**src/rtl/rsa_wrapper_pkg.sv**
```systemverilog
// Shared types and constants for the RSA256 UART front end.
package rsa_wrapper_pkg;

   // UART peripheral register map (word addresses on the Avalon bus)
   localparam logic [4:0] RX_BASE     = 5'd0;
   localparam logic [4:0] TX_BASE     = 5'd4;
   localparam logic [4:0] STATUS_BASE = 5'd8;

   // Status register flag positions
   localparam int RX_OK_BIT = 7;
   localparam int TX_OK_BIT = 6;

   // Operand and plaintext byte counts
   localparam int IN_BYTES  = 32;
   localparam int OUT_BYTES = 31;

   localparam logic [4:0] IN_LAST  = 5'(IN_BYTES - 1);
   localparam logic [4:0] OUT_LAST = 5'(OUT_BYTES - 1);

   typedef enum logic [2:0] {
      S_QUERY_RX,
      S_READ,
      S_CALC,
      S_WAIT_CALC,
      S_QUERY_TX,
      S_WRITE
   } state_t;

   // Which operand register the incoming bytes are shifted into
   typedef enum logic [1:0] {
      STG_N,
      STG_D,
      STG_A
   } stage_t;

   // Operand order on the wire is n, then d, then a; a repeats afterwards.
   function automatic stage_t next_stage(input stage_t s);
      case (s)
         STG_N:   next_stage = STG_D;
         STG_D:   next_stage = STG_A;
         default: next_stage = STG_A;
      endcase
   endfunction

endpackage

```
**src/rtl/rsa256_wrapper.sv**
```systemverilog
// Drives the RSA256 core from a UART peripheral over an Avalon-MM master:
// receives n, d and a byte by byte, runs the core, then sends 31 plaintext
// bytes back. n and d are kept so later messages only need a new a.
//
// Avalon handshake: o_avm_read / o_avm_write and o_avm_address are held
// steady while i_avm_waitrequest is 1; the first cycle with waitrequest 0
// completes the transfer and i_avm_readdata is sampled in that cycle.
module rsa256_wrapper
   import rsa_wrapper_pkg::*;
(
   input  logic         i_clk,
   input  logic         i_rst,
   output logic [4:0]   o_avm_address,
   output logic         o_avm_read,
   input  logic [31:0]  i_avm_readdata,
   output logic         o_avm_write,
   output logic [31:0]  o_avm_writedata,
   input  logic         i_avm_waitrequest,
   output logic         o_core_start,
   output logic [255:0] o_core_a,
   output logic [255:0] o_core_d,
   output logic [255:0] o_core_n,
   input  logic [255:0] i_core_result,
   input  logic         i_core_finished
);

   state_t         state;
   state_t         state_next;
   stage_t         stage;
   logic [4:0]     cnt;
   logic [255:0]   n_r;
   logic [255:0]   d_r;
   logic [255:0]   a_r;
   // Top result byte is never sent, so only the low 248 bits are kept
   logic [247:0]   result_r;

   logic           xfer_done;
   logic [7:0]     byte_in;
   logic           unused_bits;

   assign xfer_done   = ~i_avm_waitrequest;
   assign byte_in     = i_avm_readdata[7:0];
   assign unused_bits = ^{i_avm_readdata[31:8], i_core_result[255:248]};

   assign o_core_n = n_r;
   assign o_core_d = d_r;
   assign o_core_a = a_r;

   // State register
   always_ff @(posedge i_clk or posedge i_rst) begin
      if (i_rst) state <= S_QUERY_RX;
      else       state <= state_next;
   end

   // Next-state: each bus state leaves only on a completed transfer
   always_comb begin
      state_next = state;
      case (state)
         S_QUERY_RX:  if (xfer_done && i_avm_readdata[RX_OK_BIT]) state_next = S_READ;
         S_READ: begin
            if (xfer_done) begin
               if (cnt == IN_LAST && stage == STG_A) state_next = S_CALC;
               else                                  state_next = S_QUERY_RX;
            end
         end
         S_CALC:      state_next = S_WAIT_CALC;
         S_WAIT_CALC: if (i_core_finished) state_next = S_QUERY_TX;
         S_QUERY_TX:  if (xfer_done && i_avm_readdata[TX_OK_BIT]) state_next = S_WRITE;
         S_WRITE: begin
            if (xfer_done) begin
               if (cnt == OUT_LAST) state_next = S_QUERY_RX;
               else                 state_next = S_QUERY_TX;
            end
         end
         default:     state_next = S_QUERY_RX;
      endcase
   end

   // Outputs decoded from the current state only
   always_comb begin
      o_avm_address   = STATUS_BASE;
      o_avm_read      = 1'b0;
      o_avm_write     = 1'b0;
      o_avm_writedata = 32'd0;
      o_core_start    = 1'b0;
      case (state)
         S_QUERY_RX: o_avm_read = 1'b1;
         S_READ: begin
            o_avm_address = RX_BASE;
            o_avm_read    = 1'b1;
         end
         S_CALC:     o_core_start = 1'b1;
         S_QUERY_TX: o_avm_read = 1'b1;
         S_WRITE: begin
            o_avm_address   = TX_BASE;
            o_avm_write     = 1'b1;
            o_avm_writedata = {24'd0, result_r[247:240]};
         end
         default: ;
      endcase
   end

   // Datapath: operand shift-in, result capture and shift-out, byte counter
   always_ff @(posedge i_clk or posedge i_rst) begin
      if (i_rst) begin
         stage    <= STG_N;
         cnt      <= 5'd0;
         n_r      <= '0;
         d_r      <= '0;
         a_r      <= '0;
         result_r <= '0;
      end else begin
         case (state)
            S_READ: begin
               if (xfer_done) begin
                  case (stage)
                     STG_N:   n_r <= {n_r[247:0], byte_in};
                     STG_D:   d_r <= {d_r[247:0], byte_in};
                     default: a_r <= {a_r[247:0], byte_in};
                  endcase
                  if (cnt == IN_LAST) begin
                     cnt   <= 5'd0;
                     stage <= next_stage(stage);
                  end else begin
                     cnt <= cnt + 5'd1;
                  end
               end
            end
            S_WAIT_CALC: begin
               if (i_core_finished) result_r <= i_core_result[247:0];
            end
            S_WRITE: begin
               if (xfer_done) begin
                  result_r <= {result_r[239:0], 8'h00};
                  if (cnt == OUT_LAST) begin
                     cnt   <= 5'd0;
                     stage <= STG_A;
                  end else begin
                     cnt <= cnt + 5'd1;
                  end
               end
            end
            default: ;
         endcase
      end
   end

endmodule

```
**config.mk**
```make
export PLATFORM = ihp-sg13g2
export DESIGN_NAME = rsa256_wrapper
export DESIGN_NICKNAME = d
export VERILOG_FILES = /design/src/rtl/rsa_wrapper_pkg.sv /design/src/rtl/rsa256_wrapper.sv
export SDC_FILE = /design/constraint.sdc
export NUM_CORES = 2
export LEC_CHECK = 0
export ABC_AREA = 1
export BUFFER_PORTS_ARGS = -buffer_cell sg13g2_buf_2
export CORE_MARGIN = 22
export CORE_UTILIZATION = 54
export CTS_CLUSTER_DIAMETER = 30
export DETAILED_ROUTE_END_ITERATION = 8
export PLACE_DENSITY = 0.82
export SYNTH_ARGS = -nofsm -noshare
export SYNTH_HDL_FRONTEND = slang
export SYNTH_SLANG_ARGS = --single-unit
```
**constraint.sdc**
```tcl
create_clock -name i_clk -period 26.1 [get_ports i_clk]
set_input_delay 5.22 -clock i_clk [delete_from_list [all_inputs] [get_ports i_clk]]
set_output_delay 5.22 -clock i_clk [all_outputs]
set_load 0.02 [all_outputs]
```
Yosys cells after proc, flatten, opt, wreduce, memory -nomap -nowiden
Index checks and enable logic that the tools add are counted.
{ "word_totals": {"regBits": 1026, "out_inout_bits": 808, "word_cells": 69} }
{ "classes": {"n_addsub": 1, "eq_ne": 16, "muxes": 27, "n_bitwise": 2, "n_reduce_logical": 16} }
{ "ops": {"columns": ["cell", "n"], "rows": [
  ["$mux W248", 2],
  ["$pmux W248 S2", 1],
  ["$mux W5", 4],
  ["$mux W3", 6],
  ["$pmux W3 S6", 1],
  ["$reduce_and A3 Y1", 5],
  ["$ne A2 B2 Y1 const B", 7],
  ["$mux W2", 6],
  ["$eq A5 B5 Y1 const B", 2],
  ["$pmux W5 S2", 1],
  ["$reduce_and A5 Y1", 2],
  ["$mux W8", 1],
  ["$pmux W4 S2", 1],
  ["$eq A3 B2 Y1 const B", 2],
  ["$eq A3 B3 Y1 const B", 2],
  ["$add A5 B1 Y5 const B", 1],
  ["$pmux W2 S2", 1],
  ["$reduce_bool A2 Y1", 2],
  ["$eq A3 B1 Y1 const B", 1],
  ["$logic_and A1 B1 Y1", 3],
  ["$logic_not A3 Y1", 1],
  ["$mux W1", 3],
  ["$reduce_or A3 Y1", 1],
  ["$eq A2 B1 Y1 const B", 1],
  ["4 further kinds", 5]
]} }

Depth between registers and ports, before layout
{ "depth": {"ltp_word": 5, "depth_mapped": 13} }

Worst setup path before layout
OpenSTA, ideal clock, no wires.
{ "synth_timing": {"path_type": "input to register", "from": "in i_avm_waitrequest", "to": "reg d_r[6], in the netlist o_core_d[6]", "setup_time_ns": 0.123, "arrival_ns": 6.003, "path_slack_ns": 19.975, "cell_stages": 11, "path_buffers": 5, "cell_sequence": "inv_1 > nand2_2 > buf_4 > nor2_2 > nand3_1 > buf_4 > buf_16 > buf_16 > buf_16 > nand2_2 > o21ai_1"} }
{ "synth_via": {"elab_chain_cells": 2} }
{ "synth_lines": {"columns": ["element", "line", "rtl"], "rows": [
  ["from (decl)", "rsa256_wrapper.sv:18", "input logic i_avm_waitrequest,"],
  ["$not A1 Y1 (no source line)", null, null],
  ["$reduce_and A3 Y1 (no source line)", null, null],
  ["to (signal assigned)", "rsa256_wrapper.sv:118", "STG_D: d_r <= {d_r[247:0], byte_in};"],
  ["to (decl)", "rsa256_wrapper.sv:32", "logic [255:0] d_r;"]
]} }
Every way passes these cells.
A chain may end at the register's enable or synchronous reset.

Worst setup path in the final report
{ "layout_timing": {"from": "in i_avm_waitrequest", "to": "reg d_r[91], in the netlist o_core_d[91]"} }
Same word-level chain as after synthesis.

==> impl_metrics.csv <==
group,metric,value,unit
yosys,ys_top_cells_by_area,"dfrbpq_1, o21ai_1, a21oi_1",
yosys,synth_seq_cells,1026,
routing,wl_per_cell,38.5,µm
grt,grt_max_degree,17,
routing,route.vias.total,40800,
run_status,outcome,"complete, but fails checks",
critical_path,cp_top_family,"buffers and inverters",
flow_run,cap_violations,0,
yosys,synth_cells,4356,
timing,hold_slack,0.294,ns
floorplanning,die_x,430,µm
yosys,yosys_warnings,1,
critical_path,critPathKind,"primary input to flip-flop",
power,sequentialPowerShare,44.2,%
clock_tree,cts_setup_buffers,0,
yosys,synth_area,80500,µm²
yosys,netlist.area_leader.share,62.4,%
critical_path,critPathMostFrequentCell,"buf_1",
yosys,avgSynthCellArea,18.5,µm²
critical_path,critPathRequiredTime,26.38,ns
cells_and_area,fillers,5323,
timing,slew-limit-headroom,78.7,%
clock_tree,cts_tree,"built",
critical_path,critPathCaptureType,"flip-flop",
place,gp_congestion,0.641,
yosys,synthDistinctLibCells,22,
routing,first_pass_iters,5,
routing,routed_via_density,6.61,
routing,drt_wl_total,237000,µm
place,place_area,88800,µm²
place,port_buffers,1040,
floorplanning,tap_cells,0,
timing,skew,0.0216,ns
cells_and_area,final-seq-area,50300,µm²
cells_and_area,areaGrowthSynthToFinish,31.4,%
power,powerDensity,59.8,nW/µm²
yosys,yosys.area.top_type,"dfrbpq_1",
timing,final-hold-violation-count,0,
clock_tree,cts_sinks,1026,
timing,drv_fanout,1,
timing,fin_tns_setup,0,ns
timing,finalSetupViolCount,0,
timing,min_period_over_period,29.2,%
clock_tree,cts_buffer_depth,4,
place,dp_hpwl,162000,µm
floorplanning,row_count,101,
critical_path,cp_slowest_cell,"nand3_1",
timing,fin_crit,7.63,ns
critical_path,cp_cell_sequence,"buf_2 -> inv_1 -> nand2_2 -> nor2_2 -> nand3_1 -> buf_1 -> buf_1 -> buf_1 -> buf_1 -> buf_1 -> buf_1 -> buf_1 -> buf_1 -> nor2_1 -> a21oi_2",
clock_tree,cts-root-buf,"buf_16",
grt,antenna_found_initial,0,
cells_and_area,multi_input_area,22400,µm²
place,place_ws,18.15,ns
grt,overflow,0,
floorplanning,start_util,54.6,%
routing,drc_errors,0,
critical_path,start_kind,"primary input",
floorplanning,die_h,430,µm
grt,grt_pass1_vias,38900,
floorplanning,dieArea,185000,µm²
cells_and_area,diodes,0,
cells_and_area,fin_area,106000,µm²
timing,slew_violations,0,
cells_and_area,fin_nets,6306,
critical_path,crit_arrival,7.91,ns
clock_tree,cts_resized,0,
timing,fmax,0.131,GHz
yosys,ys_seq_area_share,62.4,%
clock_tree,clk_latency,0.42,ns
timing,tightest_slew,0.533,ns
worst_hold_path,min_path_type,"flip-flop to flip-flop",
clock_tree,cts_hold_buf,0,
routing,drtIter0Drc,3345,
grt,grt.total_usage,15.8,%
clock_tree,htreeDepth,6,
grt,grt_first_pass_wirelength,333000,µm
timing,setup_slack,18.47,ns
power,pwr-share-clk,43.4,%
run_status,violations,"fanout limit",
power,peakVddDrop,1.26,mV
power,pwr-share-comb,12.4,%
power,internal-power,0.00486,W
timing,rsz0062_at_grt,"false",
critical_path,max_stage_delay,0.46,ns
cells_and_area,final_layout_size_suffix_gt1_share,26.9,%
routing,ant_nets,0,
power,switchingPower,0.00147,W
critical_path,path_max_fanout,8,
floorplanning,ioPinCount,1100,
power,switching_share,23.2,%
floorplanning,core-area,147000,µm²
critical_path,worst-path-buf-inv,10,
clock_tree,cts_buffers,331,
clock_tree,path_clk_slew,0.02,ns
power,leakagePower,3790,nW
-- final timing paths --
check | start | endpoint | slack (ns) | cells past startpoint
max | i_avm_waitrequest | o_core_d[91]$_DFFE_PP0P_ | 18.47 | 15
min | o_core_n[248]$_DFFE_PP0P_ | o_core_n[248]$_DFFE_PP0P_ | 0.29 | 2
max reg2reg | state[0]$_DFFE_PP0P_ | o_core_d[91]$_DFFE_PP0P_ | 23.04 | 15
min reg2reg | o_core_n[248]$_DFFE_PP0P_ | o_core_n[248]$_DFFE_PP0P_ | 0.29 | 2
max in group asynchronous | i_rst | o_core_n[41]$_DFFE_PP0P_ | 18.51 | 11
min in group asynchronous | i_rst | o_core_n[236]$_DFFE_PP0P_ | 5.08 | 2
-- placed cells by master, fill, tap and decap left out, drive strengths merged --
cell type and instances:
o21ai 650, nor3 6, buf 1984, nor2b 9
tielo 27, nand2 441, nand2b 233, dfrbpq 1026
nand3b 1, nand3 16, a21oi 616, inv 538
nor2 622
-- power by group through the flow --
stage	clock network [W]	registers, W	logic (W)
floorplan	0	0.00296	0.000351
global placement	0	0.00277	0.000693
detailed placement	0	0.00278	0.000724
CTS	0.00273	0.00279	0.000775
global route	0.00281	0.00281	0.000848
finish	0.00275	0.00280	0.000787
-- cell families (layout without fill, tap and decap cells) --
family	Yosys count	count (layout)	synth area share (%)
buffers and inverters	735	2522	9.73
AND/OR/NAND/NOR	1328	1328	13.1
flip-flops	1026	1026	62.4
AO/OA/AOI/OAI	1266	1266	14.8
other	1	27	0.00901
-- area by class of cell --
class                           count  share of cell area (%)
Clock buffer                      369                    15.3
Tie cell                           27                   0.185
Inverter                          419                    2.18
Timing Repair Buffer             1615                    12.9
Sequential cell                  1026                    47.5
Multi-Input combinational cell   2594                    21.2
Clock inverter                    119                   0.775
-- per-stage QoR --
| stage | power, W | std cells | utilization [%] |
|---|---|---|---|
| floorplan | 0.00331 | 4382 | - |
| global placement | 0.00347 | 5681 | 60.3 |
| detailed placement | 0.00350 | 5681 | 60.3 |
| CTS | 0.00629 | 6169 | 71.8 |
| global route | 0.00647 | 6169 | 71.8 |
| finish | 0.00633 | 6169 | 71.8 |
-- flip-flops by register name (all words and copies together) (netlist names) --
signal and flops:
o_core_n 256, state 3, result_r 248, stage 2, cnt 5, o_core_d 256
o_core_a 256
-- per-layer routing --
| layer | up-vias | wire, µm | share of wire [%] | GRT usage (%) |
|---|---|---|---|---|
| Metal1 | 18400 | - | - | - |
| Metal2 | 19900 | 118000 | 50 | 39.8 |
| Metal3 | 2446 | 96200 | 41 | 22.8 |
| Metal4 | 69 | 21900 | 9.2 | 2.52 |
| Metal5 | - | 1380 | 0.58 | 0.227 |
-- synth_stat cells, drive strengths merged --
cell type / n
inv: 419
nor3: 6
nand2b: 233
nand3: 16
nor2b: 9
nand3b: 1
buf: 316
a21oi: 616
tielo: 1
nor2: 622
nand2: 441
o21ai: 650
dfrbpq: 1026
-- worst register-to-register path: stages, from the launching register on --
cell      delay (ns)
dfrbpq_1        0.27
inv_4           0.05
nor2_2          0.09
nand2_2         0.12
nor2_2          0.13
nand3_1         0.46
buf_1           0.24
buf_1           0.19
buf_1           0.19
buf_1           0.20
buf_1           0.22
buf_1           0.20
buf_1           0.18
buf_1           0.20
nor2_1          0.16
a21oi_2         0.05
No activity file was read; power rests on OpenSTA's default activity.
